This design was run with a modified .lib file in place of the original IHP SG13G2 PDK's. Gate delays, capacitances and power were changed (see the excerpt below), so these are not the results of the original IHP SG13G2. The PDK's .lef, .gds and wire RC files are unchanged.

===== src/rtl/mc_control_fsm.sv =====
// Multicycle CPU main controller: sequences datapath enables/selects per instruction and counts retirements.
// Optional macro MC_JAL_EN adds jal (opcode 000011) through the JALWB state.
module mc_control_fsm #(
  parameter int unsigned CNT_W        = 32,
  parameter int unsigned ILLEGAL_STOP = 0
) (
  input  logic             clk,
  input  logic             rst,
  input  logic [5:0]       opcode,
  input  logic [5:0]       funct,
  input  logic             zero,
  output logic             IorD,
  output logic             MemRead,
  output logic             MemWrite,
  output logic             IRWrite,
  output logic [1:0]       RegDst,
  output logic [1:0]       MemtoReg,
  output logic             RegWrite,
  output logic             ALUSrcA,
  output logic [1:0]       ALUSrcB,
  output logic [1:0]       ALUOp,
  output logic [1:0]       PCSrc,
  output logic             pc_load,
  output logic             instr_done,
  output logic             illegal,
  output logic [CNT_W-1:0] retired,
  output logic [3:0]       state
);

  localparam logic [5:0] OP_R    = 6'b000000;
  localparam logic [5:0] OP_LW   = 6'b100011;
  localparam logic [5:0] OP_SW   = 6'b101011;
  localparam logic [5:0] OP_BEQ  = 6'b000100;
  localparam logic [5:0] OP_BNE  = 6'b000101;
  localparam logic [5:0] OP_ADDI = 6'b001000;
  localparam logic [5:0] OP_J    = 6'b000010;
`ifdef MC_JAL_EN
  localparam logic [5:0] OP_JAL  = 6'b000011;
`endif

  typedef enum logic [3:0] {
    S_FETCH  = 4'd0,
    S_DECODE = 4'd1,
    S_MEMADR = 4'd2,
    S_MEMRD  = 4'd3,
    S_MEMWB  = 4'd4,
    S_MEMWR  = 4'd5,
    S_RTEX   = 4'd6,
    S_RTWB   = 4'd7,
    S_ADDIEX = 4'd8,
    S_ADDIWB = 4'd9,
    S_BRANCH = 4'd10,
    S_JUMP   = 4'd11,
`ifdef MC_JAL_EN
    S_JALWB  = 4'd13,
`endif
    S_HALT   = 4'd12
  } state_t;

  typedef struct packed {
    logic       iord;
    logic       mem_read;
    logic       mem_write;
    logic       ir_write;
    logic [1:0] reg_dst;
    logic [1:0] mem_to_reg;
    logic       reg_write;
    logic       alu_src_a;
    logic [1:0] alu_src_b;
    logic [1:0] alu_op;
    logic [1:0] pc_src;
    logic       pc_write;
    logic       branch;
    logic       instr_done;
  } ctl_t;

  state_t           r_state, w_next;
  ctl_t             r_ctl, w_ctl;
  logic             r_run, r_is_lw, r_bne;
  logic             w_unknown;
  logic [CNT_W-1:0] r_retired;
  logic             w_unused_funct;

  // funct is consumed by the ALU decoder, not by this controller
  assign w_unused_funct = ^funct;

  // Next-state logic; r_run holds FETCH until the first edge after reset release
  always_comb begin
    w_next    = r_state;
    w_unknown = 1'b0;
    case (r_state)
      S_FETCH:  w_next = S_DECODE;
      S_DECODE: begin
        case (opcode)
          OP_LW, OP_SW:   w_next = S_MEMADR;
          OP_R:           w_next = S_RTEX;
          OP_ADDI:        w_next = S_ADDIEX;
          OP_BEQ, OP_BNE: w_next = S_BRANCH;
          OP_J:           w_next = S_JUMP;
`ifdef MC_JAL_EN
          OP_JAL:         w_next = S_JALWB;
`endif
          default: begin
            w_unknown = 1'b1;
            w_next    = (ILLEGAL_STOP != 0) ? S_HALT : S_FETCH;
          end
        endcase
      end
      S_MEMADR: w_next = r_is_lw ? S_MEMRD : S_MEMWR;
      S_MEMRD:  w_next = S_MEMWB;
      S_RTEX:   w_next = S_RTWB;
      S_ADDIEX: w_next = S_ADDIWB;
      S_HALT:   w_next = S_HALT;
      default:  w_next = S_FETCH;
    endcase
    if (!r_run) w_next = S_FETCH;
  end

  // Moore outputs of the state being entered, loaded alongside the state register
  always_comb begin
    w_ctl = '0;
    case (w_next)
      S_FETCH: begin
        w_ctl.mem_read  = 1'b1;
        w_ctl.ir_write  = 1'b1;
        w_ctl.alu_src_b = 2'b01;
        w_ctl.pc_write  = 1'b1;
      end
      S_DECODE: w_ctl.alu_src_b = 2'b11;
      S_MEMADR, S_ADDIEX: begin
        w_ctl.alu_src_a = 1'b1;
        w_ctl.alu_src_b = 2'b10;
      end
      S_MEMRD: begin
        w_ctl.mem_read = 1'b1;
        w_ctl.iord     = 1'b1;
      end
      S_MEMWB: begin
        w_ctl.reg_write  = 1'b1;
        w_ctl.mem_to_reg = 2'b01;
        w_ctl.instr_done = 1'b1;
      end
      S_MEMWR: begin
        w_ctl.mem_write  = 1'b1;
        w_ctl.iord       = 1'b1;
        w_ctl.instr_done = 1'b1;
      end
      S_RTEX: begin
        w_ctl.alu_src_a = 1'b1;
        w_ctl.alu_op    = 2'b10;
      end
      S_RTWB: begin
        w_ctl.reg_write  = 1'b1;
        w_ctl.reg_dst    = 2'b01;
        w_ctl.instr_done = 1'b1;
      end
      S_ADDIWB: begin
        w_ctl.reg_write  = 1'b1;
        w_ctl.instr_done = 1'b1;
      end
      S_BRANCH: begin
        w_ctl.alu_src_a  = 1'b1;
        w_ctl.alu_op     = 2'b01;
        w_ctl.pc_src     = 2'b01;
        w_ctl.branch     = 1'b1;
        w_ctl.instr_done = 1'b1;
      end
      S_JUMP: begin
        w_ctl.pc_src     = 2'b10;
        w_ctl.pc_write   = 1'b1;
        w_ctl.instr_done = 1'b1;
      end
`ifdef MC_JAL_EN
      S_JALWB: begin
        w_ctl.reg_write  = 1'b1;
        w_ctl.reg_dst    = 2'b10;
        w_ctl.mem_to_reg = 2'b10;
        w_ctl.pc_src     = 2'b10;
        w_ctl.pc_write   = 1'b1;
        w_ctl.instr_done = 1'b1;
      end
`endif
      default: ;
    endcase
  end

  always_ff @(posedge clk or negedge rst) begin
    if (!rst) begin
      r_state   <= S_FETCH;
      r_run     <= 1'b0;
      r_ctl     <= '0;
      r_is_lw   <= 1'b0;
      r_bne     <= 1'b0;
      r_retired <= '0;
    end else begin
      r_state <= w_next;
      r_run   <= 1'b1;
      r_ctl   <= w_ctl;
      // opcode is only trusted while DECODE holds a fresh IR
      if (r_state == S_DECODE) begin
        r_is_lw <= (opcode == OP_LW);
        r_bne   <= (opcode == OP_BNE);
      end
      if (r_ctl.instr_done) r_retired <= r_retired + CNT_W'(1);
    end
  end

  assign IorD       = r_ctl.iord;
  assign MemRead    = r_ctl.mem_read;
  assign MemWrite   = r_ctl.mem_write;
  assign IRWrite    = r_ctl.ir_write;
  assign RegDst     = r_ctl.reg_dst;
  assign MemtoReg   = r_ctl.mem_to_reg;
  assign RegWrite   = r_ctl.reg_write;
  assign ALUSrcA    = r_ctl.alu_src_a;
  assign ALUSrcB    = r_ctl.alu_src_b;
  assign ALUOp      = r_ctl.alu_op;
  assign PCSrc      = r_ctl.pc_src;
  assign instr_done = r_ctl.instr_done;
  assign pc_load    = r_ctl.pc_write | (r_ctl.branch & (r_bne ? ~zero : zero));
  assign illegal    = w_unknown;
  assign retired    = r_retired;
  assign state      = r_state;

endmodule


===== config.mk =====
export PLATFORM = ihp-sg13g2
export DESIGN_NAME = mc_control_fsm
export DESIGN_NICKNAME = d
export VERILOG_FILES = /design/src/rtl/mc_control_fsm.sv
export SDC_FILE = /design/constraint.sdc
export NUM_CORES = 1
export LEC_CHECK = 0
export BUFFER_PORTS_ARGS = -buffer_cell sg13g2_buf_2
export CORE_UTILIZATION = 48
export CTS_CLUSTER_SIZE = 6
export DETAILED_ROUTE_END_ITERATION = 16
export HOLD_SLACK_MARGIN = 0.05
export LIB_FILES = /design/modified/sg13g2_stdcell_typ_1p20V_25C.lib
export PLACE_DENSITY = 0.78
export RECOVER_POWER = 25
export SKIP_CTS_REPAIR_TIMING = 1
export SYNTH_ARGS = -nofsm -noshare
export SYNTH_HDL_FRONTEND = slang
export SYNTH_SLANG_ARGS = --single-unit

===== constraint.sdc =====
create_clock -name clk -period 1.22 [get_ports clk]
set_input_delay 0.183 -clock clk [delete_from_list [all_inputs] [get_ports clk]]
set_output_delay 0.183 -clock clk [all_outputs]
set_load 0.05 [all_outputs]

===== ihp-sg13g2_excerpts/config.mk =====
# From ihp-sg13g2/config.mk (excerpt)
# A value set with ?= is a default, which the design's own settings replace.
export DONT_USE_CELLS += \
sg13g2_lgcp_1 \
sg13g2_sighold \
sg13g2_slgcp_1 \
sg13g2_dfrbp_2
export IO_PLACER_V ?= Metal2
export IO_PLACER_H ?= Metal3
export MIN_ROUTING_LAYER    ?= Metal2
export MAX_ROUTING_LAYER    ?= Metal5

===== ihp-sg13g2_excerpts/tech.lef =====
# From ihp-sg13g2/lef/sg13g2_tech.lef (excerpt)
LAYER Metal1
  TYPE ROUTING ;
  DIRECTION HORIZONTAL ;
  PITCH 0.42 ;
  WIDTH 0.16 ;
END Metal1
LAYER Metal2
  TYPE ROUTING ;
  DIRECTION VERTICAL ;
  PITCH 0.48 ;
  WIDTH 0.20 ;
END Metal2
LAYER Metal3
  TYPE ROUTING ;
  DIRECTION HORIZONTAL ;
  PITCH 0.42 ;
  WIDTH 0.20 ;
END Metal3
LAYER Metal4
  TYPE ROUTING ;
  DIRECTION VERTICAL ;
  PITCH 0.48 ;
  WIDTH 0.20 ;
END Metal4
LAYER Metal5
  TYPE ROUTING ;
  DIRECTION HORIZONTAL ;
  PITCH 0.42 ;
  WIDTH 0.20 ;
END Metal5
# From ihp-sg13g2/lef/sg13g2_stdcell.lef (excerpt)
SITE CoreSite
  CLASS CORE ;
  SIZE 0.48 BY 3.78 ;
END CoreSite

===== ihp-sg13g2_excerpts/setRC.tcl =====
# From ihp-sg13g2/setRC.tcl (excerpt)
# kohm/um and pF/um, for estimates until the routed wires are extracted.
set_layer_rc -layer Metal2 -resistance 2.53519E-03 -capacitance 1.69121E-04
set_layer_rc -layer Metal3 -resistance 1.54329E-03 -capacitance 1.82832E-04
set_layer_rc -layer Metal4 -resistance 6.31424E-04 -capacitance 1.66454E-04
set_layer_rc -layer Metal5 -resistance 6.84051E-04 -capacitance 8.57431E-05
set_wire_rc -signal -resistance 2.07259E-03 -capacitance 1.73072E-04
set_wire_rc -clock -resistance 2.48603E-03 -capacitance 1.44812E-04

===== ihp-sg13g2_excerpts/modified/cells.lib =====
/* Modified .lib (not the original IHP SG13G2 values) */
/* An excerpt, not the whole library; the values are the modified ones that the flow read. It holds,
   for a selection of cell families, the type with the most instances after synthesis of run 1. It
   also covers part of the worst setup path after layout of run 1. Some of that path's arcs have
   their delay table, with only the index points near the path's slews and loads. Of an arc's
   conditions, only those that set its delay on the path are kept. The other tables are samples, cut
   to their first index points. Everything else is left out. */
/* /design/modified/sg13g2_stdcell_typ_1p20V_25C.lib (modified) */
library (sg13g2_stdcell_typ_1p20V_25C) {
  delay_model : table_lookup;
  capacitive_load_unit (1,pf);
  leakage_power_unit : "1pW";
  time_unit : "1ns";
  voltage_unit : "1V";
  nom_voltage : 1.2;
  power_lut_template (POWER_7x7ds1) {
    variable_1 : input_transition_time;
    variable_2 : total_output_net_capacitance;
  }
  lu_table_template (TIMING_DELAY_7x7ds1) {
    variable_1 : input_net_transition;
    variable_2 : total_output_net_capacitance;
  }
  power_lut_template (passive_POWER_7x1ds1) {
    variable_1 : input_transition_time;
  }
  cell (sg13g2_a21oi_1) {
    area : 9.072;
    cell_leakage_power : 75.5548;
    pin (Y) {
      direction : "output";
      function : "!((A1*A2)+B1)";
      timing () {
        related_pin : "A1";
        timing_sense : negative_unate;
        timing_type : combinational;
        cell_rise (TIMING_DELAY_7x7ds1) {
          index_1 ("0.0186, 0.0966, 0.174");
          index_2 ("0.001, 0.0234, 0.039");
          values ( \
            "0.0576995, 0.219805, 0.330545", \
            "0.0893568, 0.259729, 0.370991", \
            "0.106686, 0.293296, 0.405974" \
          );
        }
      }
    }
    pin (A1) {
      direction : "input";
      capacitance : 0.002381;
      rise_capacitance : 0.00235888;
      fall_capacitance : 0.00240312;
    }
    pin (A2) {
      direction : "input";
      capacitance : 0.0024091;
      rise_capacitance : 0.0024457;
      fall_capacitance : 0.0023725;
    }
    pin (B1) {
      direction : "input";
      capacitance : 0.00227385;
      rise_capacitance : 0.00232955;
      fall_capacitance : 0.00221815;
    }
  }
  cell (sg13g2_and2_1) {
    area : 9.072;
    cell_leakage_power : 67.4289;
    pin (X) {
      direction : "output";
      function : "(A*B)";
    }
    pin (A) {
      direction : "input";
      capacitance : 0.00231373;
      rise_capacitance : 0.00231538;
      fall_capacitance : 0.00231207;
    }
    pin (B) {
      direction : "input";
      capacitance : 0.00230787;
      rise_capacitance : 0.00235644;
      fall_capacitance : 0.00225929;
    }
  }
  cell (sg13g2_and4_1) {
    area : 14.5152;
    pin (X) {
      direction : "output";
      function : "(A*B*C*D)";
      timing () {
        related_pin : "A";
        timing_sense : positive_unate;
        timing_type : combinational;
        cell_rise (TIMING_DELAY_7x7ds1) {
          index_1 ("0.0186, 0.0966");
          index_2 ("0.001, 0.0234, 0.039");
          values ( \
            "0.125161, 0.216315, 0.26644", \
            "0.158246, 0.250154, 0.30019" \
          );
        }
      }
    }
    pin (A) {
      direction : "input";
      capacitance : 0.00215649;
      rise_capacitance : 0.00214432;
      fall_capacitance : 0.00216866;
    }
    pin (B) {
      direction : "input";
      capacitance : 0.00227117;
      rise_capacitance : 0.00230254;
      fall_capacitance : 0.00223979;
    }
    pin (C) {
      direction : "input";
      capacitance : 0.00226698;
      rise_capacitance : 0.00230682;
      fall_capacitance : 0.00222714;
    }
    pin (D) {
      direction : "input";
      capacitance : 0.00227423;
      rise_capacitance : 0.00232266;
      fall_capacitance : 0.00222579;
    }
  }
  cell (sg13g2_buf_1) {
    area : 7.2576;
    cell_leakage_power : 70.6029;
    pin (X) {
      direction : "output";
      function : "A";
      timing () {
        related_pin : "A";
        timing_sense : positive_unate;
        timing_type : combinational;
        cell_rise (TIMING_DELAY_7x7ds1) {
          index_1 ("0.0186, 0.0966, 0.174");
          index_2 ("0.001, 0.0234, 0.039");
          values ( \
            "0.054174, 0.125693, 0.173191", \
            "0.090442, 0.162659, 0.210234", \
            "0.113129, 0.186149, 0.233634" \
          );
        }
      }
    }
    pin (A) {
      direction : "input";
      capacitance : 0.00210495;
      rise_capacitance : 0.00213224;
      fall_capacitance : 0.00207767;
    }
  }
  cell (sg13g2_dfrbpq_1) {
    area : 48.9888;
    cell_leakage_power : 290.994;
    pin (Q) {
      direction : "output";
      function : "IQ";
    }
    pin (CLK) {
      direction : "input";
      capacitance : 0.00252041;
      rise_capacitance : 0.00270211;
      fall_capacitance : 0.00230842;
      internal_power () {
        rise_power (passive_POWER_7x1ds1) {
          index_1 ("0.0186, 0.0966");
          values ( \
            "0.0157969, 0.0152445" \
          );
        }
      }
    }
    pin (D) {
      direction : "input";
      capacitance : 0.00129185;
      rise_capacitance : 0.00128267;
      fall_capacitance : 0.00130105;
    }
    pin (RESET_B) {
      direction : "input";
      capacitance : 0.00462886;
      rise_capacitance : 0.0046379;
      fall_capacitance : 0.00462133;
    }
    ff (IQ,IQN) {
      clear : "RESET_B'";
      clocked_on : "CLK";
      next_state : "D";
    }
  }
  cell (sg13g2_dfrbpq_2) {
    area : 50.8032;
    pin (Q) {
      direction : "output";
      function : "IQ";
      timing () {
        related_pin : "CLK";
        timing_sense : non_unate;
        timing_type : rising_edge;
        cell_rise (TIMING_DELAY_7x7ds1) {
          index_1 ("0.0186, 0.0966");
          index_2 ("0.001, 0.0468, 0.078");
          values ( \
            "0.189251, 0.270347, 0.319569", \
            "0.231682, 0.312767, 0.361951" \
          );
        }
      }
    }
    pin (CLK) {
      direction : "input";
      capacitance : 0.00252894;
      rise_capacitance : 0.00271095;
      fall_capacitance : 0.0023166;
    }
    pin (D) {
      direction : "input";
      capacitance : 0.00129518;
      rise_capacitance : 0.00128613;
      fall_capacitance : 0.00130425;
    }
    pin (RESET_B) {
      direction : "input";
      capacitance : 0.00466896;
      rise_capacitance : 0.00467838;
      fall_capacitance : 0.0046611;
    }
    ff (IQ,IQN) {
      clear : "RESET_B'";
      clocked_on : "CLK";
      next_state : "D";
    }
  }
  cell (sg13g2_inv_1) {
    area : 5.4432;
    cell_leakage_power : 57.3329;
    pin (Y) {
      direction : "output";
      function : "!(A)";
      timing () {
        related_pin : "A";
        timing_sense : negative_unate;
        timing_type : combinational;
        cell_rise (TIMING_DELAY_7x7ds1) {
          index_1 ("0.0186, 0.0966, 0.174");
          index_2 ("0.001, 0.0234");
          values ( \
            "0.0164518, 0.0679175", \
            "0.0318667, 0.101903", \
            "0.0395674, 0.128824" \
          );
        }
      }
    }
    pin (A) {
      direction : "input";
      capacitance : 0.00289612;
      rise_capacitance : 0.00294839;
      fall_capacitance : 0.00284387;
    }
  }
  cell (sg13g2_mux2_1) {
    area : 18.144;
    cell_leakage_power : 236.485;
    pin (X) {
      direction : "output";
      function : "(!S*A0)+(S*A1)";
      timing () {
        related_pin : "A0";
        timing_sense : positive_unate;
        timing_type : combinational;
        cell_rise (TIMING_DELAY_7x7ds1) {
          index_1 ("0.0186, 0.0966, 0.174");
          index_2 ("0.001, 0.0234, 0.039");
          values ( \
            "0.0832059, 0.157582, 0.204333", \
            "0.120608, 0.195335, 0.242187", \
            "0.14606, 0.221728, 0.26873" \
          );
        }
      }
    }
    pin (A0) {
      direction : "input";
      capacitance : 0.00261372;
      rise_capacitance : 0.00265363;
      fall_capacitance : 0.0025738;
    }
    pin (A1) {
      direction : "input";
      capacitance : 0.00271153;
      rise_capacitance : 0.00275129;
      fall_capacitance : 0.00267178;
    }
    pin (S) {
      direction : "input";
      capacitance : 0.00474729;
      rise_capacitance : 0.00479079;
      fall_capacitance : 0.00470379;
    }
  }
  cell (sg13g2_nand3_1) {
    area : 9.072;
    cell_leakage_power : 70.6197;
    pin (Y) {
      direction : "output";
      function : "!(A*B*C)";
      internal_power () {
        related_pin : "C";
        rise_power (POWER_7x7ds1) {
          index_1 ("0.0186, 0.0966, 0.174");
          index_2 ("0.001, 0.0234");
          values ( \
            "0.00193255, 0.00194234", \
            "0.00175809, 0.00185467", \
            "0.0018073, 0.00180832" \
          );
        }
      }
    }
    pin (A) {
      direction : "input";
      capacitance : 0.00224622;
      rise_capacitance : 0.00227428;
      fall_capacitance : 0.00221816;
    }
    pin (B) {
      direction : "input";
      capacitance : 0.0023474;
      rise_capacitance : 0.00242963;
      fall_capacitance : 0.00226517;
    }
    pin (C) {
      direction : "input";
      capacitance : 0.00232375;
      rise_capacitance : 0.0024182;
      fall_capacitance : 0.00222931;
    }
  }
  cell (sg13g2_nand4_1) {
    area : 10.8864;
    pin (Y) {
      direction : "output";
      function : "!(A*B*C*D)";
      timing () {
        related_pin : "C";
        timing_sense : negative_unate;
        timing_type : combinational;
        cell_fall (TIMING_DELAY_7x7ds1) {
          index_1 ("0.0186, 0.0966");
          index_2 ("0.001, 0.0234, 0.039");
          values ( \
            "0.061768, 0.200549, 0.296104", \
            "0.0817752, 0.22394, 0.31982" \
          );
        }
      }
    }
    pin (A) {
      direction : "input";
      capacitance : 0.0022394;
      rise_capacitance : 0.00226393;
      fall_capacitance : 0.00221487;
    }
    pin (B) {
      direction : "input";
      capacitance : 0.00234807;
      rise_capacitance : 0.00242344;
      fall_capacitance : 0.00227268;
    }
    pin (C) {
      direction : "input";
      capacitance : 0.00236267;
      rise_capacitance : 0.00244797;
      fall_capacitance : 0.00227738;
    }
    pin (D) {
      direction : "input";
      capacitance : 0.00233949;
      rise_capacitance : 0.00243459;
      fall_capacitance : 0.00224439;
    }
  }
  cell (sg13g2_nor2_1) {
    area : 7.2576;
    cell_leakage_power : 63.0219;
    pin (Y) {
      direction : "output";
      function : "!(A+B)";
    }
    pin (A) {
      direction : "input";
      capacitance : 0.00261498;
      rise_capacitance : 0.00259047;
      fall_capacitance : 0.00263949;
    }
    pin (B) {
      direction : "input";
      capacitance : 0.00251039;
      rise_capacitance : 0.00257378;
      fall_capacitance : 0.00244699;
    }
  }
  cell (sg13g2_nor4_2) {
    area : 21.7728;
    pin (Y) {
      direction : "output";
      function : "!(A+B+C+D)";
      timing () {
        related_pin : "C";
        timing_sense : negative_unate;
        timing_type : combinational;
        cell_rise (TIMING_DELAY_7x7ds1) {
          index_1 ("0.0966, 0.174, 0.3294");
          index_2 ("0.001, 0.0468");
          values ( \
            "0.0794639, 0.270914", \
            "0.0904452, 0.287673", \
            "0.106196, 0.32163" \
          );
        }
      }
    }
    pin (A) {
      direction : "input";
      capacitance : 0.00495264;
      rise_capacitance : 0.00489542;
      fall_capacitance : 0.00500984;
    }
    pin (B) {
      direction : "input";
      capacitance : 0.00491676;
      rise_capacitance : 0.00490184;
      fall_capacitance : 0.00493167;
    }
    pin (C) {
      direction : "input";
      capacitance : 0.00487797;
      rise_capacitance : 0.00490213;
      fall_capacitance : 0.00485381;
    }
    pin (D) {
      direction : "input";
      capacitance : 0.00475921;
      rise_capacitance : 0.00491806;
      fall_capacitance : 0.00460036;
    }
  }
  cell (sg13g2_o21ai_1) {
    area : 9.072;
    cell_leakage_power : 62.0536;
    pin (Y) {
      direction : "output";
      function : "!((A1+A2)*B1)";
      timing () {
        related_pin : "A1";
        timing_sense : negative_unate;
        timing_type : combinational;
        cell_rise (TIMING_DELAY_7x7ds1) {
          index_1 ("0.0186, 0.0966");
          index_2 ("0.001, 0.0234, 0.039");
          values ( \
            "0.0802098, 0.268352, 0.397181", \
            "0.114418, 0.307238, 0.436406" \
          );
        }
      }
    }
    pin (A1) {
      direction : "input";
      capacitance : 0.00279839;
      rise_capacitance : 0.00287527;
      fall_capacitance : 0.0027215;
    }
    pin (A2) {
      direction : "input";
      capacitance : 0.0027727;
      rise_capacitance : 0.00292786;
      fall_capacitance : 0.00261754;
    }
    pin (B1) {
      direction : "input";
      capacitance : 0.00266399;
      rise_capacitance : 0.00273868;
      fall_capacitance : 0.0025893;
    }
  }
  cell (sg13g2_or2_1) {
    area : 9.072;
    cell_leakage_power : 73.5328;
    pin (X) {
      direction : "output";
      function : "(A+B)";
      timing () {
        related_pin : "A";
        timing_sense : positive_unate;
        timing_type : combinational;
        cell_rise (TIMING_DELAY_7x7ds1) {
          index_1 ("0.0186, 0.0966");
          index_2 ("0.001, 0.0234, 0.039");
          values ( \
            "0.0428387, 0.0929792, 0.125988", \
            "0.0710831, 0.121621, 0.154671" \
          );
        }
      }
    }
    pin (A) {
      direction : "input";
      capacitance : 0.00261688;
      rise_capacitance : 0.00260686;
      fall_capacitance : 0.00262688;
    }
    pin (B) {
      direction : "input";
      capacitance : 0.00243495;
      rise_capacitance : 0.0024899;
      fall_capacitance : 0.00237999;
    }
  }
  cell (sg13g2_tiehi) {
    area : 7.2576;
    cell_leakage_power : 47.0335;
    pin (L_HI) {
      direction : "output";
      function : "1";
    }
  }
  cell (sg13g2_xnor2_1) {
    area : 14.5152;
    cell_leakage_power : 114.913;
    pin (Y) {
      direction : "output";
      function : "!(A^B)";
      internal_power () {
        related_pin : "B";
        rise_power (POWER_7x7ds1) {
          index_1 ("0.0186, 0.0966, 0.174");
          index_2 ("0.001, 0.0234, 0.039");
          values ( \
            "0.00906831, 0.00903062, 0.00882489", \
            "0.00868392, 0.00886364, 0.00881996", \
            "0.00869028, 0.00887953, 0.00881684" \
          );
        }
      }
    }
    pin (A) {
      direction : "input";
      capacitance : 0.00483474;
      rise_capacitance : 0.00486328;
      fall_capacitance : 0.0048062;
    }
    pin (B) {
      direction : "input";
      capacitance : 0.00437595;
      rise_capacitance : 0.00439426;
      fall_capacitance : 0.00435763;
    }
  }
  cell (sg13g2_xor2_1) {
    area : 14.5152;
    pin (X) {
      direction : "output";
      function : "(A^B)";
      timing () {
        related_pin : "B";
        timing_sense : positive_unate;
        timing_type : combinational;
        when : "!A";
        cell_rise (TIMING_DELAY_7x7ds1) {
          index_1 ("0.0186, 0.0966");
          index_2 ("0.001, 0.0234, 0.039");
          values ( \
            "0.0681215, 0.185046, 0.265917", \
            "0.0966202, 0.215521, 0.297078" \
          );
        }
      }
    }
    pin (A) {
      direction : "input";
      capacitance : 0.00494093;
      rise_capacitance : 0.00499974;
      fall_capacitance : 0.00488212;
    }
    pin (B) {
      direction : "input";
      capacitance : 0.00441662;
      rise_capacitance : 0.00448642;
      fall_capacitance : 0.00434683;
    }
  }
}

Results with the modified .lib:
-- Cells and area after synthesis of run 1, for the excerpt's cell types
- instances and area (library cell ; number ; total area (um^2)):
    dfrbpq_1 ; 54 ; 2645.4
    xnor2_1 ; 21 ; 304.8
    nand3_1 ; 20 ; 181.4
    xor2_1 ; 14 ; 203.2
    nor2_1 ; 14 ; 101.6
    buf_1 ; 11 ; 79.8
    inv_1 ; 10 ; 54.4
    a21oi_1 ; 9 ; 81.6
    and2_1 ; 8 ; 72.6
    o21ai_1 ; 8 ; 72.6
    nand4_1 ; 7 ; 76.2
    mux2_1 ; 3 ; 54.4
    and4_1 ; 2 ; 29.0
    or2_1 ; 2 ; 18.1
    nor4_2 ; 1 ; 21.8
    tiehi ; 1 ; 7.3
    types not in the excerpt (13) ; 56 ; 522.5
    all cells ; 241 ; 4526.9

-- Cell delays on the worst setup path of the routed design of run 1
Extracted parasitics: loads include the wires, and delays are computed at the effective capacitance, not at the whole load.
- path type: flip-flop to flip-flop
- launch clock arrival: 0.2490 ns
- arc by arc (library cell ; arc ; transitions ; input wire delay (ns) ; input transition (ns) ; fanout ; load capacitance (pF) ; arc delay (ns) ; output arrival (ns)):
    dfrbpq_2 ; CLK->Q ; rise->rise ; 0.0000 ; 0.0548 ; 2 ; 0.0076 ; 0.2206 ; 0.4697
    and4_2 ; C->X ; rise->rise ; 0.0001 ; 0.0346 ; 2 ; 0.0139 ; 0.2176 ; 0.6874
    and4_1 ; A->X ; rise->rise ; 0.0002 ; 0.0672 ; 2 ; 0.0108 ; 0.1856 ; 0.8732
    nand4_1 ; C->Y ; rise->fall ; 0.0002 ; 0.0737 ; 3 ; 0.0146 ; 0.1613 ; 1.0347
    nor4_2 ; C->Y ; fall->rise ; 0.0002 ; 0.1512 ; 4 ; 0.0152 ; 0.1476 ; 1.1825
    buf_1 ; A->X ; rise->rise ; 0.0002 ; 0.1308 ; 1 ; 0.0050 ; 0.1134 ; 1.2961
    xor2_1 ; B->X ; rise->rise ; 0.0000 ; 0.0368 ; 1 ; 0.0015 ; 0.0776 ; 1.3737
- arrival: 1.3738 ns
- required time: 1.3367 ns
- setup slack: -0.0371 ns

Results with the modified .lib:
==> results of run 1 <==
-- layout make-up --
class	instances	area (sq um)	area share, %
flip-flops and latches	54	2660	46.1
tie cells	3	21.8	0.378
multi-input cells	163	1790	31.1
clock buffers	13	160	2.77
clock inverters	2	10.9	0.189
repair buffers	123	1050	18.3
inverters	11	67.1	1.16
-- registers in the layout, summed over array words and instances, names as in the netlist, 2 cells and up --
signal	flops
ALUSrcB	2
retired	32
state	4
ALUOp	2
-- routing by layer --
| metal | part of all wire (%) | track usage [%] |
|---|---|---|
| Metal4 | 2.4 | 0.0810 |
| Metal3 | 41 | 9.80 |
| Metal2 | 56 | 17.1 |
| Metal5 | 0 | 0 |
-- synthesized netlist by cell type (2+ instances only) --
| library cell | count |
|---|---|
| a21oi_1 | 9 |
| mux2_1 | 3 |
| nand3_1 | 20 |
| and3_1 | 6 |
| and2_1 | 8 |
| nand2b_1 | 6 |
| inv_1 | 10 |
| a21o_1 | 3 |
| dfrbpq_1 | 54 |
| nand2_1 | 20 |
| nor2_1 | 14 |
| nand4_1 | 7 |
| xor2_1 | 14 |
| nor3_1 | 9 |
| nor4_1 | 2 |
| nor2b_1 | 4 |
| xnor2_1 | 21 |
| buf_1 | 11 |
| and4_1 | 2 |
| o21ai_1 | 8 |
| or2_1 | 2 |
-- placed cells by master, fill, tap and decap left out, types with 2 or more instances in the layout --
| cell | Yosys | routed |
|---|---|---|
| buf_1 | 11 | 58 |
| o21ai_1 | 8 | 8 |
| nor2_1 | 14 | 10 |
| a21oi_1 | 9 | 8 |
| inv_1 | 10 | 11 |
| nand4_1 | 7 | 7 |
| nor2b_1 | 4 | 3 |
| and3_1 | 6 | 6 |
| buf_8 | 0 | 2 |
| buf_4 | 0 | 10 |
| nor3_2 | 0 | 3 |
| dfrbpq_2 | 0 | 8 |
| xor2_1 | 14 | 14 |
| nand2_1 | 20 | 17 |
| nand3_1 | 20 | 20 |
| nand2b_1 | 6 | 6 |
| nor2_2 | 0 | 4 |
| tielo | 1 | 2 |
| or2_1 | 2 | 2 |
| and4_1 | 2 | 2 |
| xnor2_1 | 21 | 21 |
| and2_1 | 8 | 8 |
| dfrbpq_1 | 54 | 46 |
| nor3_1 | 9 | 6 |
| nand2_2 | 0 | 3 |
| a21o_1 | 3 | 2 |
| buf_2 | 0 | 66 |
| nor4_2 | 1 | 2 |
| mux2_1 | 3 | 3 |
-- power by group through the flow --
stage	combinational [mW]	sequential (mW)	clock, mW
final	0.396	3.57	0.666
after global routing	0.428	3.57	0.737
after global placement	0.386	3.62	0
after floorplan	0.109	3.74	0
after detailed placement	0.394	3.62	0
after CTS	0.396	3.57	0.687
-- worst min path at each step --
stage	startpoint	endpoint	slack, ps	cells past startpoint
2_1_floorplan	rst	ALUOp[0]$_DFF_PN0_	290	0
3_3_place_gp	retired[31]$_DFFE_PN0P_	retired[31]$_DFFE_PN0P_	290	1
3_5_place_dp	retired[31]$_DFFE_PN0P_	retired[31]$_DFFE_PN0P_	300	1
4_1_cts	opcode[5]	r_is_lw$_DFFE_PN0P_	200	4
5_1_grt	opcode[5]	r_is_lw$_DFFE_PN0P_	210	4
6_report	opcode[5]	r_is_lw$_DFFE_PN0P_	210	4
-- per-stage QoR --
| step | area, sq um | instances | power, mW |
|---|---|---|---|
| finish | 5770 | 369 | 4.63 |
| global route | 5770 | 369 | 4.73 |
| CTS | 5600 | 355 | 4.65 |
| detailed placement | 5430 | 340 | 4.01 |
| global placement | 5430 | 340 | 4.00 |
| floorplan | 4570 | 242 | 3.85 |
-- cells by family after synthesis --
kind of cell | Yosys count
buffers and inverters | 22
muxes | 3
other | 2
and+or+nand+nor | 103
AOI/OAI and AO/OA | 22
xor gates and xnor gates | 35
DFF | 54
-- worst reg2reg max path, stage by stage (launching register included) --
cell and delay [ps]:
dfrbpq_2 220, and4_2 220, and4_1 190, nand4_1 160, nor4_2 150, buf_1 110, xor2_1 80
==> metrics.cfg, run 1 <==
[status]
status = finished with violations
violations = negative setup slack

[setup_path]
ff2ff_setup_slack_ps = -40
worst_path_largest_cell_delay_ps = 220
crit_path_end = retired[28]$_DFFE_PN0P_
r2r-start = instr_done$_DFF_PN0_
worstPathMaxFanout = 4
critical_path_class = reg -> reg
reg2reg_depth = 6
startpoint = instr_done$_DFF_PN0_
cp_top_family = simple AND/OR/NAND/NOR gates
crit_cells = 6
critPathBufInv = 1
worst_ep_arrival_time_ps = 1370
cp_slowest_cell = dfrbpq_2
cp_cell_sequence = and4_2 > and4_1 > nand4_1 > nor4_2 > buf_1 > xor2_1
critPathRequiredTime_ps = 1340
reg2reg_to = retired[28]$_DFFE_PN0P_
end_kind = flip-flop
critPathLaunchType = flip-flop

[die]
die_w_um = 132
initial_core_util_pct = 49.7
rows = 25
die_y_um = 132
core-area_sq_um = 9120
num_io_pins = 70
tapCellCount = 0
die-area_sq_um = 17500

[routing]
drtIter0Drc = 115
wl_metal3_um = 3400
drcViolationCount = 0
viasPerCell = 5.51
dr_total_vias = 2035
wl_metal4_um = 199
firstDrtPassIters = 4
wirelength_um = 8200
wl_per_cell_um = 22.2
metal2_length_um = 4600
ant_nets = 0

[sta]
worst_slack_ps = -37.1
final-setup-viol-count = 7
drv_fanout = 0
worst_clock_skew_ps = 7.61
rsz0062_at_grt = yes
fin_crit_sh_pct = 103
whs_ps = 207
period_minus_slack_ps = 1260
hold_violations = 0
fmax_ghz = 0.795
drv_slew = 0
finalSetupTns_ps = -160
relSlewSlack_pct = 91.0
worstMarginPinSlew_ps = 226

[synth]
synth_comb_area_leader = simple AND/OR/NAND/NOR gates
ys_seq_area_share_pct = 58.4
yosys_warnings = 1
yosys_most_used_dff = dfrbpq_1
ys_top_cells_by_area = dfrbpq_1 58%, xnor2_1 6.7%, xor2_1 4.5%, nand3_1 4.0%, nand2_1 3.2%
yosysTopAreaCell = dfrbpq_1
synth_mux_area_share_pct = 1.20
synth_area_per_cell_sq_um = 18.8
synth_compound_area_share_pct = 4.81
yosysTopAreaCellShare_pct = 58.4
synthXorXnorAreaFrac_pct = 11.2
yosysUniqueCellTypes = 29
synthSimpleGateAreaFrac_pct = 20.9
ys_ff_latch = 54
synth_area_sq_um = 4530
postSynthCellCount = 241

[pwr]
peakVddDrop_mv = 6.99
power_frac_comb_pct = 8.6
p_seq_share_pct = 77.1
switching_share_pct = 13.3
intPower_mw = 4.02
p_leak_nw = 181
power.switching_mw = 0.614
power_frac_clock_pct = 14.4
p_per_area_nw_per_um2 = 803

[clocking]
numCtsBuffers = 9
cts-root-buf = buf_4
cts_tree = done
path_clk_slew_ps = 50
cts_max_path_buffers = 2
cts_htree_levels = 3
cts_sinks = 54
clk_latency_ps = 250

[placed_design]
pre_cts_ws_ps = -80.5
numPortBuffers = 61
hpwl_um = 6490
gp_congestion = 0.484

[final_layout]
diodes = 0
nNetsFinal = 380
fin_util_pct = 63.2
area_growth_pct = 27.4
drive_above_1_share_pct = 28.2
fillerInstances = 476

[global_route]
gr-total-overflow = 0
track_usage_pct = 6.51
grt_max_degree = 9
first_global_vias = 2016
grt_pass1_wl_um = 12800
antenna_found_initial = 0

[job]
cap_violations = 0

[worst_hold_path]
hp-class = in -> reg

(Power assumes the default switching activity.)
==> run 2, diff against run 1 <==
--- a/config.mk
+++ b/config.mk
@@ -13,6 +13,7 @@
 export LIB_FILES = /design/modified/sg13g2_stdcell_typ_1p20V_25C.lib
 export PLACE_DENSITY = 0.78
 export RECOVER_POWER = 25
+export REMOVE_ABC_BUFFERS = 1
 export SKIP_CTS_REPAIR_TIMING = 1
 export SYNTH_ARGS = -nofsm -noshare
 export SYNTH_HDL_FRONTEND = slang
Results with the modified .lib:
==> run 2 against run 1 <==
  * The flow still finishes with violations (negative setup slack)
  * Flip-flop and latch count unchanged
  * Global-route usage down 0.12 points
  * Setup slack better by 7.7 ps
  * Core utilization shrank 0.26 points
  * Wire length up 0.77%
  * Die area is the same
  * Clock skew shrank 1.6 ps
  * Via count is 1.0% lower
  * Register-to-register slack about the same
  * Final area fell by 0.41%
  * Critical endpoint is now instr_done$_DFF_PN0_
  * Largest cell class unchanged
  * Highest routed layer unchanged
==> metrics.cfg, run 2 (synthesized netlist as in run 1, its figures left out) <==
[final_layout]
most-common-layout-cells = 67 x buf_2, 58 x buf_1, 49 x dfrbpq_1
nNetsFinal = 383  ; +0.79%
mostFrequentLayoutCell = buf_2
largest_reg_flops = 32  ; unchanged
regArea_sq_um = 2650  ; -0.20%
multi_input_area_sq_um = 1780  ; -0.71%
drive_above_1_share_pct = 26.6  ; -1.6 points
fillerInstances = 484  ; +1.7%
diodes = 0  ; unchanged
area_growth_pct = 26.9

[setup_path]
worstPathMaxFanout = 5  ; +1
reg2reg_to = instr_done$_DFF_PN0_
critPathRequiredTime_ps = 1320  ; -20 ps
r2r-start = state[3]$_DFF_PN0_
reg2reg_depth = 6  ; unchanged
worst_ep_arrival_time_ps = 1350  ; -20 ps
end_kind = flip-flop
critical_path_class = reg -> reg
critPathLaunchType = flip-flop
ff2ff_setup_slack_ps = -30  ; about the same

[routing]
dr_total_vias = 2014  ; -1.0%
wirelength_um = 8270  ; +0.77%
firstDrtPassIters = 4  ; unchanged
viasPerCell = 5.47  ; -0.76%
drtIter0Drc = 118  ; +2.6%
drcViolationCount = 0  ; unchanged
ant_nets = 0  ; unchanged
wl_per_cell_um = 22.5  ; +1.0%

[status]
status = finished with violations
violations = negative setup slack

[clocking]
numCtsBuffers = 9  ; unchanged
cts_sinks = 54  ; unchanged
cts_tree = done
clk_latency_ps = 250  ; about the same
cts_htree_levels = 3  ; unchanged
path_clk_slew_ps = 50  ; about the same
cts-root-buf = buf_4
cts_max_path_buffers = 2  ; unchanged

[job]
cap_violations = 0  ; unchanged

[sta]
period_minus_slack_ps = 1250  ; -7.72 ps
final-setup-viol-count = 3  ; -4
relSlewSlack_pct = 88.7  ; -2.3 points
drv_fanout = 0  ; unchanged
hold_violations = 0  ; unchanged
worstMarginPinSlew_ps = 282  ; +56.9 ps
fin_crit_sh_pct = 102  ; -0.63 points
fmax_ghz = 0.800  ; +0.62%
drv_slew = 0  ; unchanged
whs_ps = 191  ; -16.9 ps
rsz0062_at_grt = yes
worst_slack_ps = -29.4  ; +7.72 ps
worst_clock_skew_ps = 6.03  ; -1.59 ps

[global_route]
grt_max_degree = 9  ; unchanged
track_usage_pct = 6.38  ; -0.12 points
grt_pass1_wl_um = 12400  ; -2.7%
first_global_vias = 1961  ; -2.7%
gr-total-overflow = 0  ; unchanged
antenna_found_initial = 0  ; unchanged

[worst_hold_path]
hold-path-endpoint = r_is_lw$_DFFE_PN0P_
hp-class = in -> reg
min_path_cells = 3  ; -1
hold_start = opcode[4]

[placed_design]
hpwl_um = 6480  ; -0.18%
gp_congestion = 0.485  ; about the same
pre_cts_ws_ps = -138  ; -57.3 ps
numPortBuffers = 61  ; unchanged

[die]
rows = 25  ; unchanged
die-area_sq_um = 17500  ; unchanged
die_y_um = 132  ; unchanged
core-area_sq_um = 9120  ; unchanged
die_w_um = 132  ; unchanged
initial_core_util_pct = 49.7  ; unchanged
tapCellCount = 0  ; unchanged
num_io_pins = 70  ; unchanged

[pwr]
p_leak_nw = 181  ; -0.26%
peakVddDrop_mv = 6.62  ; -5.2%
p_per_area_nw_per_um2 = 804  ; +0.13%

[run 2: metrics by stage]
step	std cells	utilization [%]	TNS [ps]	power, mW	area (sq um)
finish	368	63.0	-48.1	4.62	5740
global placement	337	58.6	-196	3.98	5340
global route	368	63.0	-1440	4.72	5740
CTS	348	60.2	-1120	4.61	5490
detailed placement	337	58.6	-817	3.99	5340
floorplan	231	-	-4040	3.83	4450
[run 2: worst max-delay path by stage]
stage          slack (ps)                 endpoint                   start
3_5_place_dp         -140  retired[22]$_DFFE_PN0P_  retired[1]$_DFFE_PN0P_
2_1_floorplan        -300  retired[31]$_DFFE_PN0P_  retired[0]$_DFFE_PN0P_
6_report              -30     instr_done$_DFF_PN0_      state[3]$_DFF_PN0_
3_3_place_gp          -50  retired[31]$_DFFE_PN0P_    instr_done$_DFF_PN0_
4_1_cts              -160  retired[22]$_DFFE_PN0P_  retired[1]$_DFFE_PN0P_
5_1_grt              -100  retired[22]$_DFFE_PN0P_  retired[1]$_DFFE_PN0P_
[run 2: cell type report]
class                           instances  area share [%]
Multi-Input combinational cell        163            31.0
Sequential cell                        54            46.2
Timing Repair Buffer                  126            18.7
Inverter                               11            1.11
Tie cell                                3           0.379
Clock buffer                           11            2.59
[run 2: per-layer routing]
| metal | GRT usage [%] | wire length (um) | vias to the layer above |
|---|---|---|---|
| Metal1 | - | - | 1097 |
| Metal2 | 17.4 | 4670 | 876 |
| Metal3 | 9.22 | 3360 | 41 |
| Metal4 | 0 | 240 | 0 |
| Metal5 | 0 | 0 | - |
[run 2: worst max-delay path, stage by stage (launching register included)]
cell,delay (ps)
dfrbpq_2,250
a22oi_1,110
a221oi_1,310
buf_2,180
and2_1,120
nand2b_1,50
a21oi_2,80
[run 2: where the power goes]
part	internal (mW)	total (mW)	switching [mW]
Clock	0.317	0.650	0.333
Combinational	0.149	0.403	0.254
Sequential	3.54	3.56	0.0256
